$ cat src/rtl/dp_pkg.sv
// rtl/dp_pkg.sv - shared link-word types and FSM states for the data plane
// Purpose : link word layout, idle word, TX state encoding and field widths,
//           shared by data_plane_tx and data_plane_rx.
// Ports   : none (package).
// Config  : TX_CHECKSUM_EN adds the ST_CHECKSUM state.
package dp_pkg;

  localparam int NODE_W = 16;
  localparam int DATA_W = 16;

  typedef struct packed {
    logic [NODE_W-1:0] dest;
    logic [DATA_W-1:0] field;
  } link_word_t;

  localparam logic [NODE_W+DATA_W-1:0] IDLE_WORD = 32'h0;

  typedef enum logic [2:0] {
    ST_IDLE,
    ST_WAIT_GRANT,
    ST_HEADER,
    ST_PAYLOAD,
`ifdef TX_CHECKSUM_EN
    ST_CHECKSUM,
`endif
    ST_DONE
  } tx_state_e;

endpackage

$ cat src/rtl/data_plane_tx_if.sv
// rtl/data_plane_tx_if.sv - GPP and link signal bundle for data_plane_tx
// Purpose : groups the GPP load/start inputs, link grant and link/status outputs.
// Ports   : master drives gpp_wr_en, gpp_wr_data, gpp_dest_id, gpp_tx_start,
//           link_grant; slave (the TX stage) drives data_tx_packet, tx_busy,
//           tx_buf_full, tx_buf_count, data_tx_complete_flag.
interface data_plane_tx_if #(
  parameter int CNT_W = 5
) ();

  logic             gpp_wr_en;
  logic [15:0]      gpp_wr_data;
  logic [15:0]      gpp_dest_id;
  logic             gpp_tx_start;
  logic             link_grant;
  logic [31:0]      data_tx_packet;
  logic             tx_busy;
  logic             tx_buf_full;
  logic [CNT_W-1:0] tx_buf_count;
  logic             data_tx_complete_flag;

  modport master (
    output gpp_wr_en, gpp_wr_data, gpp_dest_id, gpp_tx_start, link_grant,
    input  data_tx_packet, tx_busy, tx_buf_full, tx_buf_count, data_tx_complete_flag
  );

  modport slave (
    input  gpp_wr_en, gpp_wr_data, gpp_dest_id, gpp_tx_start, link_grant,
    output data_tx_packet, tx_busy, tx_buf_full, tx_buf_count, data_tx_complete_flag
  );

endinterface

$ cat src/rtl/dp_tx_buffer.sv
// rtl/dp_tx_buffer.sv - linear-fill TX payload buffer
// Purpose : DEPTH x 16 register array filled from index 0 upward; the count
//           doubles as the write pointer. Read is combinational at rd_idx.
// Ports   : clk, rst (sync, active-high), clr (empty buffer), wr_en/wr_data,
//           rd_idx/rd_data, count, full (count and full are registered).
module dp_tx_buffer
  import dp_pkg::*;
#(
  parameter int DEPTH = 16,
  parameter int CNT_W = $clog2(DEPTH) + 1
) (
  input  logic              clk,
  input  logic              rst,
  input  logic              clr,
  input  logic              wr_en,
  input  logic [DATA_W-1:0] wr_data,
  input  logic [CNT_W-2:0]  rd_idx,
  output logic [DATA_W-1:0] rd_data,
  output logic [CNT_W-1:0]  count,
  output logic              full
);

  localparam logic [CNT_W-1:0] DEPTH_C = CNT_W'(DEPTH);

  logic [DATA_W-1:0] mem [DEPTH];
  logic [CNT_W-1:0]  count_n;
  logic              wr_ok;

  assign wr_ok   = wr_en && !full;
  assign rd_data = mem[rd_idx];

  always_comb begin
    count_n = count;
    if (rst || clr)
      count_n = '0;
    else if (wr_ok)
      count_n = count + CNT_W'(1);
  end

  always_ff @(posedge clk) begin
    count <= count_n;
    full  <= (count_n == DEPTH_C);
  end

  // Payload storage needs no reset: only indices below count are ever read.
  always_ff @(posedge clk) begin
    if (wr_ok)
      mem[count[CNT_W-2:0]] <= wr_data;
  end

endmodule

$ cat src/rtl/data_plane_tx.sv
// rtl/data_plane_tx.sv - transmit-side data-plane stage onto the 32-bit link
// Purpose : buffers GPP payload words, then on start waits for link_grant and
//           sends {dest,len} followed by {dest,data} words, then pulses complete.
// Ports   : clk, rst (sync, active-high), dp (data_plane_tx_if.slave): GPP
//           write/start/dest, link_grant in; data_tx_packet, tx_busy,
//           tx_buf_full, tx_buf_count, data_tx_complete_flag out (all registered).
// Config  : TX_CHECKSUM_EN appends a {dest, XOR of payload} trailer word.
module data_plane_tx
  import dp_pkg::*;
#(
  parameter int DEPTH = 16,
  parameter int CNT_W = $clog2(DEPTH) + 1
) (
  input logic            clk,
  input logic            rst,
  data_plane_tx_if.slave dp
);

  tx_state_e         state, state_n;
  link_word_t        out_q, out_n;
  logic              flag_q, flag_n;
  logic              busy_q;
  logic [CNT_W-1:0]  idx, idx_n;
  logic [CNT_W-1:0]  len_q;
  logic [NODE_W-1:0] dest_q;
  logic              latch, clr;
  logic [DATA_W-1:0] rd_data;
  logic [CNT_W-1:0]  count;
  logic              full;
`ifdef TX_CHECKSUM_EN
  logic [DATA_W-1:0] csum_q;
`endif

  dp_tx_buffer #(.DEPTH(DEPTH), .CNT_W(CNT_W)) u_buf (
    .clk     (clk),
    .rst     (rst),
    .clr     (clr),
    .wr_en   (dp.gpp_wr_en && state == ST_IDLE && !dp.gpp_tx_start),
    .wr_data (dp.gpp_wr_data),
    .rd_idx  (idx[CNT_W-2:0]),
    .rd_data (rd_data),
    .count   (count),
    .full    (full)
  );

  // The output word is computed from the current state and registered, so
  // each state's word appears on the link one cycle after that state.
  always_comb begin
    state_n = state;
    idx_n   = idx;
    out_n   = link_word_t'(IDLE_WORD);
    flag_n  = 1'b0;
    latch   = 1'b0;
    clr     = 1'b0;
    case (state)
      ST_IDLE: begin
        if (dp.gpp_tx_start && count != '0 && dp.gpp_dest_id != '0) begin
          latch   = 1'b1;
          state_n = ST_WAIT_GRANT;
        end
      end
      ST_WAIT_GRANT: begin
        if (dp.link_grant)
          state_n = ST_HEADER;
      end
      ST_HEADER: begin
        out_n   = '{dest: dest_q, field: {{(DATA_W-CNT_W){1'b0}}, len_q}};
        idx_n   = '0;
        state_n = ST_PAYLOAD;
      end
      ST_PAYLOAD: begin
        out_n = '{dest: dest_q, field: rd_data};
        idx_n = idx + CNT_W'(1);
        if (idx == len_q - CNT_W'(1))
`ifdef TX_CHECKSUM_EN
          state_n = ST_CHECKSUM;
`else
          state_n = ST_DONE;
`endif
      end
`ifdef TX_CHECKSUM_EN
      ST_CHECKSUM: begin
        out_n   = '{dest: dest_q, field: csum_q};
        state_n = ST_DONE;
      end
`endif
      ST_DONE: begin
        flag_n  = 1'b1;
        clr     = 1'b1;
        state_n = ST_IDLE;
      end
      default: state_n = ST_IDLE;
    endcase
  end

  always_ff @(posedge clk) begin
    if (rst) begin
      state  <= ST_IDLE;
      out_q  <= link_word_t'(IDLE_WORD);
      flag_q <= 1'b0;
      busy_q <= 1'b0;
      idx    <= '0;
      len_q  <= '0;
      dest_q <= '0;
`ifdef TX_CHECKSUM_EN
      csum_q <= '0;
`endif
    end else begin
      state  <= state_n;
      out_q  <= out_n;
      flag_q <= flag_n;
      busy_q <= (state_n != ST_IDLE);
      idx    <= idx_n;
      if (latch) begin
        len_q  <= count;
        dest_q <= dp.gpp_dest_id;
      end
`ifdef TX_CHECKSUM_EN
      if (latch)
        csum_q <= '0;
      else if (state == ST_PAYLOAD)
        csum_q <= csum_q ^ rd_data;
`endif
    end
  end

  assign dp.data_tx_packet        = out_q;
  assign dp.data_tx_complete_flag = flag_q;
  assign dp.tx_busy               = busy_q;
  assign dp.tx_buf_count          = count;
  assign dp.tx_buf_full           = full;

endmodule

$ cat src/flat_wrapper.sv
// flat-port wrapper written by rule: the top's interface ports become plain ports
module data_plane_tx_flat import dp_pkg::*;
#(
  parameter int DEPTH = 16,
  parameter int CNT_W = $clog2(DEPTH) + 1
)
  (clk, rst, dp_gpp_wr_en, dp_gpp_wr_data, dp_gpp_dest_id, dp_gpp_tx_start, dp_link_grant, dp_data_tx_packet, dp_tx_busy, dp_tx_buf_full, dp_tx_buf_count, dp_data_tx_complete_flag);
  data_plane_tx_if #(.CNT_W(CNT_W)) dp_i ();
  input logic clk;
  input logic rst;
  input wire logic [$bits(dp_i.gpp_wr_en)-1:0] dp_gpp_wr_en;
  input wire logic [$bits(dp_i.gpp_wr_data)-1:0] dp_gpp_wr_data;
  input wire logic [$bits(dp_i.gpp_dest_id)-1:0] dp_gpp_dest_id;
  input wire logic [$bits(dp_i.gpp_tx_start)-1:0] dp_gpp_tx_start;
  input wire logic [$bits(dp_i.link_grant)-1:0] dp_link_grant;
  output wire logic [$bits(dp_i.data_tx_packet)-1:0] dp_data_tx_packet;
  output wire logic [$bits(dp_i.tx_busy)-1:0] dp_tx_busy;
  output wire logic [$bits(dp_i.tx_buf_full)-1:0] dp_tx_buf_full;
  output wire logic [$bits(dp_i.tx_buf_count)-1:0] dp_tx_buf_count;
  output wire logic [$bits(dp_i.data_tx_complete_flag)-1:0] dp_data_tx_complete_flag;
  assign dp_i.gpp_wr_en = dp_gpp_wr_en;
  assign dp_i.gpp_wr_data = dp_gpp_wr_data;
  assign dp_i.gpp_dest_id = dp_gpp_dest_id;
  assign dp_i.gpp_tx_start = dp_gpp_tx_start;
  assign dp_i.link_grant = dp_link_grant;
  assign dp_data_tx_packet = dp_i.data_tx_packet;
  assign dp_tx_busy = dp_i.tx_busy;
  assign dp_tx_buf_full = dp_i.tx_buf_full;
  assign dp_tx_buf_count = dp_i.tx_buf_count;
  assign dp_data_tx_complete_flag = dp_i.data_tx_complete_flag;
  data_plane_tx #(.DEPTH(DEPTH), .CNT_W(CNT_W)) u_core (.clk(clk), .rst(rst), .dp(dp_i));
endmodule
$ cat config.mk
export PLATFORM = asap7
export DESIGN_NAME = data_plane_tx_flat
export DESIGN_NICKNAME = d
export VERILOG_FILES = /design/src/rtl/dp_pkg.sv /design/src/rtl/data_plane_tx_if.sv /design/src/rtl/dp_tx_buffer.sv /design/src/rtl/data_plane_tx.sv /design/src/flat_wrapper.sv
export SDC_FILE = /design/constraint.sdc
export NUM_CORES = 1
export LEC_CHECK = 0
export BUFFER_PORTS_ARGS = -buffer_cell BUFx4_ASAP7_75t_R
export CORE_MARGIN = 0.75
export CORE_UTILIZATION = 55
export CORNER = BC
export CTS_BUF_LIST = BUFx16f_ASAP7_75t_R
export DETAILED_ROUTE_END_ITERATION = 16
export HOLD_SLACK_MARGIN = 10.0
export PLACE_DENSITY_LB_ADDON = 0.12
export SYNTH_ARGS = -nofsm -noshare
export SYNTH_HDL_FRONTEND = slang
export SYNTH_SLANG_ARGS = --single-unit
export TNS_END_PERCENT = 5
$ cat constraint.sdc
# times in ps, capacitances in fF
create_clock -name clk -period 224 [get_ports clk]
set_clock_uncertainty 5 [all_clocks]
set_input_delay 33.6 -clock clk [delete_from_list [all_inputs] [get_ports clk]]
set_output_delay 33.6 -clock clk [all_outputs]
set_load 0.5 [all_outputs]
# Word-level counts from Yosys, hierarchy flattened
# Memory sizes are Yosys's and may differ from the RTL's. A register that Yosys moved wholly into a read port is not among the register bits.
# Index checks and enable logic that the tools add are counted.
# W data, S select, Z words.
[totals]
elab_cells = 48
reg_bits = 69
ramBits = 256
n_memories = 1
[mem_list]
columns = ["name", "depth", "word_bits", "rd", "rd_clocked_by_memory_dff", "write_ports", "line", "rtl"]
rows = [
  ["u_core.u_buf.mem", 16, 16, 1, 1, 1, "dp_tx_buffer.sv:25", "logic [DATA_W-1:0] mem [DEPTH];"],
]
[op_classes]
n_reduce_logical = 13
eq_ne = 6
add_sub_neg = 3
mux = 15
[ops]
columns = ["op", "n"]
rows = [
  ["$pmux W32 S2", 1],
  ["$reduce_bool A16 Y1", 1],
  ["$pmux W3 S4", 1],
  ["$add A5 B1 Y5 const B", 2],
  ["$mux W5", 2],
  ["$pmux W5 S2", 1],
  ["$mux W3", 3],
  ["$mux W4", 2],
  ["$eq A3 B2 Y1 const B", 2],
  ["$eq A5 B5 Y1", 1],
  ["$eq A5 B5 Y1 const B", 1],
  ["$logic_and A1 B1 Y1", 5],
  ["$mux W1", 5],
  ["$reduce_bool A5 Y1", 1],
  ["$sub A5 B1 Y5 const B", 1],
  ["$eq A3 B1 Y1 const B", 1],
  ["$eq A3 B3 Y1 const B", 1],
  ["$logic_not A3 Y1", 1],
  ["$reduce_bool A3 Y1", 1],
  ["$logic_not A1 Y1", 2],
  ["$reduce_bool A2 Y1", 1],
  ["$logic_or A1 B1 Y1", 1],
]

# Longest topological paths before layout
# Gate-level depths: netlist of the first run.
[logic_depth]
ltp_word = 7
depth_mapped = 8
mapped_depth_nobuf = 5

# Modules after synthesis
# From an unflattened synthesis of the first run, not the netlist that was laid out.
[unflattened]
hier_cells = 1654
hier_area_um2 = 216.046
[by_module_without_submodules]
columns = ["mod", "cells_per_inst", "area_per_inst_um2", "n_inst"]
rows = [
  ["dp_tx_buffer", 1383, 179.830, 1],
  ["data_plane_tx", 271, 36.217, 1],
]

# Worst setup path before layout of the first run
# Ideal clock, no wire load.
[synth_timing]
path_type = "register to register"
from = "register u_core.state[1]"
to = "memory u_core.u_buf.mem[11][10]"
setup_ps = 15.1
period_less_slack_ps = 222.3
slack_ps = 1.7
path_buffers = 2
t_arrival_ps = 202.2
stages_incl_launch_ff = 8
path_cell_list = "DFFHQNx1 > BUFx6f > NAND3x1 > OR5x1 > OR4x1 > BUFx3 > NAND2x1 > OA21x2"
[synth_between]
elab_chain_cells = 6
[synth_lines]
columns = ["item", "line", "rtl"]
rows = [
  ["start, declared", "data_plane_tx.sv:19", "tx_state_e state, state_n;"],
  ["start signal, assigned", "data_plane_tx.sv:109", "state <= state_n;"],
  ["$logic_not A3 Y1", "data_plane_tx.sv:38", ".wr_en (dp.gpp_wr_en && state == ST_IDLE && !dp.gpp_tx_start),"],
  ["$logic_and A1 B1 Y1 (2 in series)", "data_plane_tx.sv:38", ""],
  ["$logic_and A1 B1 Y1", "dp_tx_buffer.sv:29", "assign wr_ok = wr_en && !full;"],
  ["$mux W1", "dp_tx_buffer.sv:47", "if (wr_ok)"],
  ["$mux W1 (not written as such)", "dp_tx_buffer.sv:48", "mem[count[CNT_W-2:0]] <= wr_data;"],
  ["end, declared", "dp_tx_buffer.sv:25", ""],
]
# No other way between the ends.

==> results of run 1 <==
[per-stage QoR]
stage | instances | hold WS, ps | utilization (%) | area [um2] | power (mW)
3_3_place_gp | 1807 | 30.3 | 58.2 | 222 | 3.20
2_1_floorplan | 1646 | 29.0 | - | 212 | 3.12
4_1_cts | 1890 | 10.3 | 61.1 | 233 | 4.78
5_1_grt | 1890 | 11.2 | 61.1 | 233 | 4.87
6_report | 1890 | 12.5 | 61.1 | 233 | 4.76
3_5_place_dp | 1807 | 30.2 | 58.2 | 222 | 3.20
[final cells by class]
class / count / area, um2 / area share [%]
multi-input combinational: 1040 / 99.2 / 42.6
inverter: 148 / 6.47 / 2.78
tap: 144 / 4.20 / 1.80
clock buffer: 20 / 6.42 / 2.76
timing repair buffer: 198 / 19.8 / 8.52
clock inverter: 11 / 0.642 / 0.276
sequential: 329 / 96.0 / 41.2
[logic make-up after synthesis]
| kind of cell | count (synthesis) | synth area share [%] |
|---|---|---|
| AO/OA/AOI/OAI | 475 | 22.7 |
| buffers and inverters | 277 | 7.81 |
| AND/OR/NAND/NOR | 558 | 23.6 |
| flip-flops | 329 | 45.3 |
| XOR/XNOR | 7 | 0.530 |
[worst min path at each step]
stage                                                 from                                 end  slack [ps]
after global routing                     dp_gpp_wr_data[2]    u_core.u_buf.mem[5][2]$_DFFE_PP_          11
final                                   dp_gpp_wr_data[11]   u_core.u_buf.mem[4][11]$_DFFE_PP_          13
after global placement    u_core.u_buf.mem[9][4]$_DFFE_PP_    u_core.u_buf.mem[9][4]$_DFFE_PP_          30
after floorplan           u_core.u_buf.mem[9][0]$_DFFE_PP_    u_core.u_buf.mem[9][0]$_DFFE_PP_          29
after detailed placement  u_core.u_buf.mem[9][1]$_DFFE_PP_    u_core.u_buf.mem[9][1]$_DFFE_PP_          30
after CTS                               dp_gpp_wr_data[12]  u_core.u_buf.mem[12][12]$_DFFE_PP_          10
[power groups by stage]
stage / Clock, mW / Combinational, mW / Sequential (mW)
finish: 1.61 / 0.582 / 2.57
global placement: 0 / 0.555 / 2.65
global route: 1.68 / 0.610 / 2.58
detailed placement: 0 / 0.558 / 2.65
floorplan: 0 / 0.486 / 2.64
CTS: 1.63 / 0.581 / 2.57
[worst register-to-register path, delay by kind of cell (launching register included)]
family / cells / stage delay [ps]
compound gates: 2 / 129
buf+inv: 1 / 27
flops: 1 / 57
simple gates: 1 / 21
[layout by cell type, fill, tap and decap left out]
master and count:
XOR2x2 4, AND2x2 74, BUFx3 38, NOR2x1 193, NAND3x1 1, BUFx4 76, AO33x2 11, OR4x1 11
AO221x1 15, OR2x2 1, AO22x1 1, BUFx2 52, AND3x2 2, OR3x1 58, AND4x1 11, OA21x2 83
OR5x1 4, AO21x1 235, DFFHQNx1 328, INVx2 7, BUFx6f 31, DFFHQNx3 1, OAI21x1 11, OA211x2 114
NAND2x1 184, BUFx16f 20, NOR3x1 2, INVx1 150, AND4x2 2, AND3x4 3, BUFx24 1, INVx3 2
AND5x1 1, XNOR2x2 3, AND3x1 11, AOI21x1 5
[sequential cells by signal (all words and copies together), names as in the netlist, named ones only]
register and cells:
u_core.u_buf.mem 256, u_core.dp.data_tx_packet 32, u_core.dp.data_tx_complete_flag 1, u_core.dp.tx_busy 1, u_core.len_q 5, u_core.u_buf.count 5
u_core.idx 5, u_core.dest_q 16, u_core.u_buf.full 1, u_core.state 3
[layer usage]
layer	global-route usage, %	share of wire [%]	up-vias
M1	-	-	5641
M2	27.6	41	7701
M3	23.5	49	673
M4	1.52	7.8	83
M5	1.49	1.7	0
M6	0	0	0
M7	0	0	-
[repair_timing]
item	CTS	global route
hold buffers	52	0
hold endpoints to repair	268	0
setup endpoints to repair	0	4
==> run summary, run 1 <==
status -> finished with violations
violations in the final reports -> setup timing
DR vias -> 14,100
die height -> 21.1 um
Hold Crit Class -> input pin to flip-flop
max-slew violation count -> 0
CTS root buf -> BUFx16f
CP cell instances -> BUFx24, OA211x2, OR3x1, AO33x2
die area -> 446 um2
Power Density -> 20,500 nW/um2
Post-synth top flop -> DFFHQNx1
n_diodes -> 0
WL M4 -> 330 um
Routed wire per std cell -> 2.24 um
Initial DRT Pass Iterations -> 4
P_sw -> 1.13 mW
Leak Pwr -> 164 nW
H-tree Lvls -> 1
startpoint types -> flip-flop
Post-synth ARST share -> 0%
setup repair bufs after CTS -> 0
CP top delay family -> compound AO/OA/AOI/OAI gates
Final WS setup -> -17.2 ps
Worst EP required -> 273 ps
Worst Tran Pin Value -> 153 ps
Final GP Congestion -> 0.568
CP Max Fanout -> 70
grt ovf -> 0
crit share post-route -> 108%
Combinational Power Share -> 12.2%
Initial Util -> 55.5%
via/cell ratio -> 7.46
Rel. slew slack -> 52.3%
gr usage total -> 11.2%
Final ANT Viol Nets -> 0
final hold violation count -> 0
synth top area cells -> DFFHQNx1, AO21x1, NOR2x1
Sw Share -> 23.7%
post-route M2 wirelength -> 1740 um
Rows -> 72
most frequent cell after synthesis -> DFFHQNx1
fin crit period -> 241 ps
CP Depth -> 4
Yosys reg bits -> 329
Hold Crit Depth -> 3
Nets -> 1,772
Fmax -> 4150 MHz
I/O Pins -> 77
setup TNS -> -50.2 ps
critical path's slowest cell -> DFFHQNx3
area of the core -> 381 um2
CTS resizes -> 0
Reg power frac -> 53.9%
Die W -> 21.1 um
CP endpoint kind -> flip-flop
# clock sinks -> 329
CP Class -> flip-flop to flip-flop
maximum buffer depth of the clock tree -> 3
Reg2Reg Depth -> 4
HPWL Detailed -> 2750 um
Total Routed Length -> 4240 um
Int Pwr -> 3.63 mW
crit-path max cell delay -> 57 ps
WL M3 -> 2090 um
DRC -> 0
yosys warns -> 1
Clock Latency Late Sink -> 57 ps
max-cap violations -> 0
Max VDD drop -> 0.00836 V
Arr. time, crit path -> 290 ps
register-to-register setup slack -> -17 ps
CTS tree -> done
Yosys top cell area share -> 45.3%
Port-buffer cells -> 76
pin count of the biggest net entering global routing -> 71
Post-Syn Area -> 212 um2
Initial DRC Count -> 370
Reg clk slew, reported paths -> 17 ps
Synth Net Count -> 1,683
sequential cell area fraction in the yosys report -> 45.3%
WP buf/inv -> 1
clock share of power -> 33.9%
Distinct cells, synth -> 31
RSZ-0062 raised after global routing -> no
FILL cells -> 1,977
synth cell count leaders -> DFFHQNx1, AO21x1, NOR2x1
syn avg cell area -> 0.129 um2
Post-Place Worst Slack -> 12.1 ps
biggest area consumer among synthesized cells -> DFFHQNx1
Post-Syn Instances -> 1,646
share of cells above drive strength 1 -> 30.1%
reg2reg end -> u_core.dp.data_tx_packet[12]$_SDFF_PP0_
Setup crit end -> u_core.dp.data_tx_packet[12]$_SDFF_PP0_
first-pass GRT wire length -> 6590 um
number of global-route vias before repair -> 12,700
synthesis-to-finish area growth -> 9.95%
Num CTS Buffers -> 18
# setup viols final -> 4
Power figures use the tool's default switching activity.
==> run 2, diff against run 1 <==
--- a/config.mk
+++ b/config.mk
@@ -9,7 +9,6 @@
 export CORE_MARGIN = 0.75
 export CORE_UTILIZATION = 55
 export CORNER = BC
-export CTS_BUF_LIST = BUFx16f_ASAP7_75t_R
 export DETAILED_ROUTE_END_ITERATION = 16
 export HOLD_SLACK_MARGIN = 10.0
 export PLACE_DENSITY_LB_ADDON = 0.12
==> run 2 against run 1 <==
Clock power grew 11%. Global-route usage grew 0.65 points. Utilization grew 1.5 points. Critical path type unchanged. Worst setup slack gained 8.8 ps. Power grew 4.0%. Final area grew 2.4%. The flow still finishes with violations (setup timing).
==> run summary, run 2 (synthesis gave the netlist of run 1 again) <==
CP Max Fanout -> 70
CP endpoint kind -> flip-flop
n_diodes -> 0
Int Pwr -> 3.81 mW
clock share of power -> 35.8%
share of cells above drive strength 1 -> 33.4%
# clock sinks -> 329
Nets -> 1,838
Final GP Congestion -> 0.568
grt ovf -> 0
I/O Pins -> 77
Combinational Power Share -> 12.2%
violations in the final reports -> setup timing
Reg clk slew, reported paths -> 12 ps
Arr. time, crit path -> 297 ps
# setup viols final -> 3
CTS root buf -> BUFx4
Max VDD drop -> 0.00567 V
Die W -> 21.1 um
commonest non-fill, non-tap cells in the layout -> DFFHQNx1, AO21x1, NOR2x1
area of the core -> 381 um2
Num CTS Buffers -> 38
Port-buffer cells -> 76
Rel. slew slack -> 60.1%
P_sw -> 1.14 mW
setup TNS -> -18.0 ps
Reg power frac -> 52.0%
total power -> 4.96 mW
Fin Hold WS -> 14.9 ps
setup repair bufs after CTS -> 0
Post-Place Worst Slack -> 12.1 ps
status -> finished with violations
Rows -> 72
max reg flops -> 256
Worst EP required -> 289 ps
crit share post-route -> 104%
gr usage total -> 11.8%
via/cell ratio -> 7.40
max-cap violations -> 0
CP Class -> flip-flop to flip-flop
synthesis-to-finish area growth -> 12.6%
Clock Latency Late Sink -> 74 ps
startpoint types -> flip-flop
die height -> 21.1 um
RSZ-0062 raised after global routing -> no
HPWL Detailed -> 2750 um
Routed wire per std cell -> 2.24 um
Worst Tran Pin Value -> 128 ps
Sw Share -> 23.1%
pin count of the biggest net entering global routing -> 71
final hold violation count -> 0
CP cell instances -> BUFx24, OA211x2, OR3x1, AO33x2
Final WS setup -> -8.38 ps
die area -> 446 um2
Initial Util -> 55.5%
CTS tree -> done
fin area -> 238 um2
Initial DRC Count -> 382
critical path's slowest cell -> DFFHQNx3
Post-DP Area -> 222 um2
Final ANT Viol Nets -> 0
number of global-route vias before repair -> 13,200
Initial DRT Pass Iterations -> 5
DRC -> 0
max-slew violation count -> 0
Power Density -> 20,800 nW/um2
commonest non-fill, non-tap cell in the layout -> DFFHQNx1
first-pass GRT wire length -> 6850 um
Total Routed Length -> 4430 um
Hold Crit Class -> input pin to flip-flop
fin crit period -> 232 ps
crit-path max cell delay -> 56 ps
maximum buffer depth of the clock tree -> 3
Fmax -> 4300 MHz
H-tree Lvls -> 2
Leak Pwr -> 167 nW
DR vias -> 14,600
FILL cells -> 1,975
-- run 2: cell types whose count changed in the layout (fill, tap and decap cells not counted), moves of 5 or more --
cell	before	now
BUFx4f	0	12
BUFx4	76	81
BUFx8	0	34
BUFx16f	20	0
INVx2	7	0
BUFx2	52	114
-- run 2: critical path, delay by kind of cell (launching register included) --
family,cells,cell delay (ps)
and+or+nand+nor,1,21
DFF,1,56
buffers and inverters,1,26
AOI/OAI and AO/OA,2,80
-- run 2: timing repair --
item / 4_1_cts / 5_1_grt
resized for setup: 0 / 1
setup endpoints to repair: 0 / 4
hold buffers: 96 / 2
endpoints found under the hold margin: 299 / 2
-- run 2: metrics by stage --
| step | cells | utilization, % |
|---|---|---|
| after floorplan | 1646 | - |
| after global placement | 1807 | 58.2 |
| after detailed placement | 1807 | 58.2 |
| after CTS | 1972 | 62.5 |
| after global routing | 1974 | 62.5 |
| final | 1974 | 62.5 |
-- run 2: routing by layer --
metal / global-route usage, % / vias to the layer above / wire length (um)
M7: 0 / - / 0
M3: 24.4 / 763 / 2170
M4: 2.64 / 120 / 390
M1: - / 5791 / -
M5: 1.99 / 0 / 92
M2: 28.4 / 7924 / 1780
M6: 0 / 0 / 0
-- run 2: final timing paths --
path,from,endpoint,slack (ps),depth (start not counted)
setup reg to reg,flip-flop,u_core.dp.data_tx_packet[12]$_SDFF_PP0_,-8,4
hold / removal,dp_link_grant,u_core.state[0]$_SDFF_PP0_,15,6
setup / recovery,flip-flop,u_core.dp.data_tx_packet[12]$_SDFF_PP0_,-8,4
hold reg to reg,u_core.u_buf.mem[9][1]$_DFFE_PP_,u_core.u_buf.mem[9][1]$_DFFE_PP_,30,1
-- run 2: final cells by class --
class                      count  area (um2)  area share, %
clock inverter                 1      0.0729         0.0306
timing repair buffer         244        23.2           9.73
sequential                   329        96.0           40.3
tap                          144        4.20           1.76
clock buffer                  68        9.26           3.88
multi-input combinational   1040        99.2           41.6
inverter                     148        6.47           2.72
-- run 2: power by group through the flow --
stage	Combinational [mW]	Clock (mW)	Sequential, mW
floorplan	0.486	0	2.64
global placement	0.555	0	2.65
detailed placement	0.558	0	2.65
CTS	0.601	1.79	2.58
global route	0.632	1.86	2.58
finish	0.604	1.78	2.58
==> run 3, diff against run 2 <==
--- a/config.mk
+++ b/config.mk
@@ -9,10 +9,13 @@
 export CORE_MARGIN = 0.75
 export CORE_UTILIZATION = 55
 export CORNER = BC
+export CTS_CLUSTER_DIAMETER = 10
 export DETAILED_ROUTE_END_ITERATION = 16
 export HOLD_SLACK_MARGIN = 10.0
 export PLACE_DENSITY_LB_ADDON = 0.12
 export SYNTH_ARGS = -nofsm -noshare
 export SYNTH_HDL_FRONTEND = slang
+export SYNTH_HIERARCHICAL = 1
+export SYNTH_MINIMUM_KEEP_SIZE = 0
 export SYNTH_SLANG_ARGS = --single-unit
 export TNS_END_PERCENT = 5
==> run 3 against run 2 <==
The flow now finishes without violations. Sequential cell count shrank 4. Worst setup slack better by 10 ps. Wire length shrank 1.7%. Die area increased by 1.9%. Synthesized cell count increased by 0.49%. Critical path type unchanged. Largest power group unchanged.
==> run summary, run 3 <==
status -> completed
Initial Util -> 55.5%
worst setup path start -> u_core/idx[1]$_SDFFE_PP0P_
sequential cell area fraction in the yosys report -> 43.9%
Worst Tran Pin Value -> 71.6 ps
DR vias -> 14,600
fin area -> 241 um2
share of cells above drive strength 1 -> 41.5%
Hold Crit Class -> input pin to flip-flop
RSZ-0062 raised after global routing -> yes
Rows -> 73
commonest non-fill, non-tap cells in the layout -> NAND2x1, DFFHQNx1, OA21x2
most frequent cell after synthesis -> NAND2x1
synth top area cells -> DFFHQNx1, NAND2x1, OA21x2
Fmax -> 4500 MHz
biggest area consumer among synthesized cells -> DFFHQNx1
Fin Hold WS -> 14.9 ps
max-slew violation count -> 0
Setup crit end -> u_core/dp.data_tx_packet[2]$_SDFF_PP0_
reg2reg end -> u_core/dp.data_tx_packet[2]$_SDFF_PP0_
Initial DRT Pass Iterations -> 4
via/cell ratio -> 7.37
Num CTS Buffers -> 39
HPWL Detailed -> 2840 um
first-pass GRT wire length -> 6800 um
CTS root buf -> BUFx4
CP Class -> flip-flop to flip-flop
Power Density -> 21,000 nW/um2
register-to-register setup slack -> 2 ps
die height -> 21.3 um
max-cap violations -> 0
maximum buffer depth of the clock tree -> 3
Die W -> 21.3 um
die area -> 455 um2
Post-DP Area -> 225 um2
grt ovf -> 0
# clock sinks -> 325
pin count of the biggest net entering global routing -> 41
final hold violation count -> 0
crit-path max cell delay -> 45 ps
H-tree Lvls -> 2
Max VDD drop -> 0.00652 V
Worst EP required -> 286 ps
commonest non-fill, non-tap cell in the layout -> NAND2x1
max reg flops -> 256
Leak Pwr -> 176 nW
Initial DRC Count -> 349
Distinct cells, synth -> 33
Final ANT Viol Nets -> 0
Post-synth ARST share -> 0%
CTS tree -> done
Synth Net Count -> 1,691
critical path's slowest cell -> DFFHQNx1
Reg clk slew, reported paths -> 12 ps
number of global-route vias before repair -> 13,200
CP Depth -> 8
syn avg cell area -> 0.131 um2
Post-synth top flop -> DFFHQNx1
synthesis-to-finish area growth -> 11.7%
Yosys reg bits -> 325
gr usage total -> 11.6%
setup repair bufs after CTS -> 0
Post-Syn Instances -> 1,654
Total Routed Length -> 4350 um
yosys warns -> 34
Reg2Reg Depth -> 8
WP buf/inv -> 2
Clock Latency Late Sink -> 74 ps
Rel. slew slack -> 77.6%
CP Max Fanout -> 26
synth cell count leaders -> NAND2x1, DFFHQNx1, OA21x2
Final GP Congestion -> 0.565
Post-Syn Area -> 216 um2
FF-to-FF Start -> u_core/idx[1]$_SDFFE_PP0P_
# setup viols final -> 0
Nets -> 1,845
CP endpoint kind -> flip-flop
Port-buffer cells -> 76
n_diodes -> 0
area of the core -> 390 um2
setup TNS -> 0 ps
Routed wire per std cell -> 2.20 um
CP top delay family -> compound AO/OA/AOI/OAI gates
Yosys top cell area share -> 43.9%
CP cell instances -> INVx4, BUFx6f, NAND2x1, OA211x2, OA33x2, AND2x4, AO21x1, AND2x2
DRC -> 0
I/O Pins -> 77
Arr. time, crit path -> 284 ps
fin crit period -> 222 ps
startpoint types -> flip-flop
crit share post-route -> 99.2%
-- run 3: changes by cell type after synthesis, moves of 15 or more --
cell     delta
NAND2x1   +167
BUFx2      -28
NOR2x1    -103
OA33x2     +32
OA21x2    +111
OR3x1      -50
AO21x1    -160
INVx1      +35
AND2x2     -49
AO221x1    -15
OA211x2    +39
-- run 3: cells by family (layout without fill, tap and decap cells) --
logic type	after synthesis	count (layout)	share of synthesized area [%]
AO/OA/AOI/OAI	463	463	23.1
XOR/XNOR	8	8	0.594
buffers and inverters	326	506	10.1
flip-flops	325	325	43.9
AND/OR/NAND/NOR	532	532	22.3
-- run 3: final cells by class --
class	instances	area (um2)
Sequential cell	325	94.8
Inverter	186	8.24
Clock buffer	65	9.37
Clock inverter	2	0.175
Multi-Input combinational cell	1003	99.7
Timing Repair Buffer	253	24.8
Fill cell	2054	148
Tap cell	146	4.26
-- run 3: report_power, final --
group / total, mW / leakage [nW] / switching (mW) / internal [mW]
registers: 2.56 / 44.2 / 0.115 / 2.45
clock network: 1.81 / 7.91 / 0.784 / 1.03
logic: 0.696 / 124 / 0.263 / 0.432
-- run 3: worst min path at each step --
stage,depth (start not counted),startpoint,slack (ps),to
2_1_floorplan,1,dp_gpp_wr_data[0],32,u_core/u_buf/mem[12][0]$_DFFE_PP_
3_3_place_gp,1,u_core/dest_q[10]$_SDFFE_PP0P_,33,u_core/dp.data_tx_packet[26]$_SDFF_PP0_
3_5_place_dp,1,u_core/dest_q[13]$_SDFFE_PP0P_,33,u_core/dp.data_tx_packet[29]$_SDFF_PP0_
4_1_cts,6,dp_link_grant,11,u_core/state[0]$_SDFF_PP0_
5_1_grt,6,dp_link_grant,10,u_core/state[0]$_SDFF_PP0_
6_report,6,dp_gpp_wr_data[12],15,u_core/u_buf/mem[4][12]$_DFFE_PP_
-- run 3: metrics by stage --
| stage | setup slack, ps | util, % | power (mW) | instances |
|---|---|---|---|---|
| finish | 1.90 | 62.0 | 5.07 | 1980 |
| global route | -1.26 | 62.0 | 5.19 | 1980 |
| CTS | 2.93 | 62.0 | 5.09 | 1980 |
| detailed placement | -8.14 | 57.9 | 3.29 | 1826 |
| global placement | -6.34 | 57.9 | 3.28 | 1826 |
| floorplan | 0.195 | - | 3.20 | 1654 |
-- run 3: layer usage --
metal | wire length, um | track usage, % | vias up
M1 | - | - | 5773
M2 | 1860 | 28.7 | 8041
M3 | 2080 | 23.4 | 691
M4 | 315 | 1.87 | 85
M5 | 96 | 2.53 | 0
M6 | 0 | 0 | 0
M7 | 0 | 0 | -
-- run 3: worst reg2reg max path: stages, from the launching register on --
cell and delay [ps]:
DFFHQNx1 45, INVx4 22, BUFx6f 27, NAND2x1 17, OA211x2 29, OA33x2 31
AND2x4 15, AO21x1 13, AND2x2 14
-- run 3: repair_timing --
item	in CTS	in global routing
gates resized for setup	0	2
setup endpoints to repair	0	10
hold buffers	87	0
hold endpoints to repair	293	0
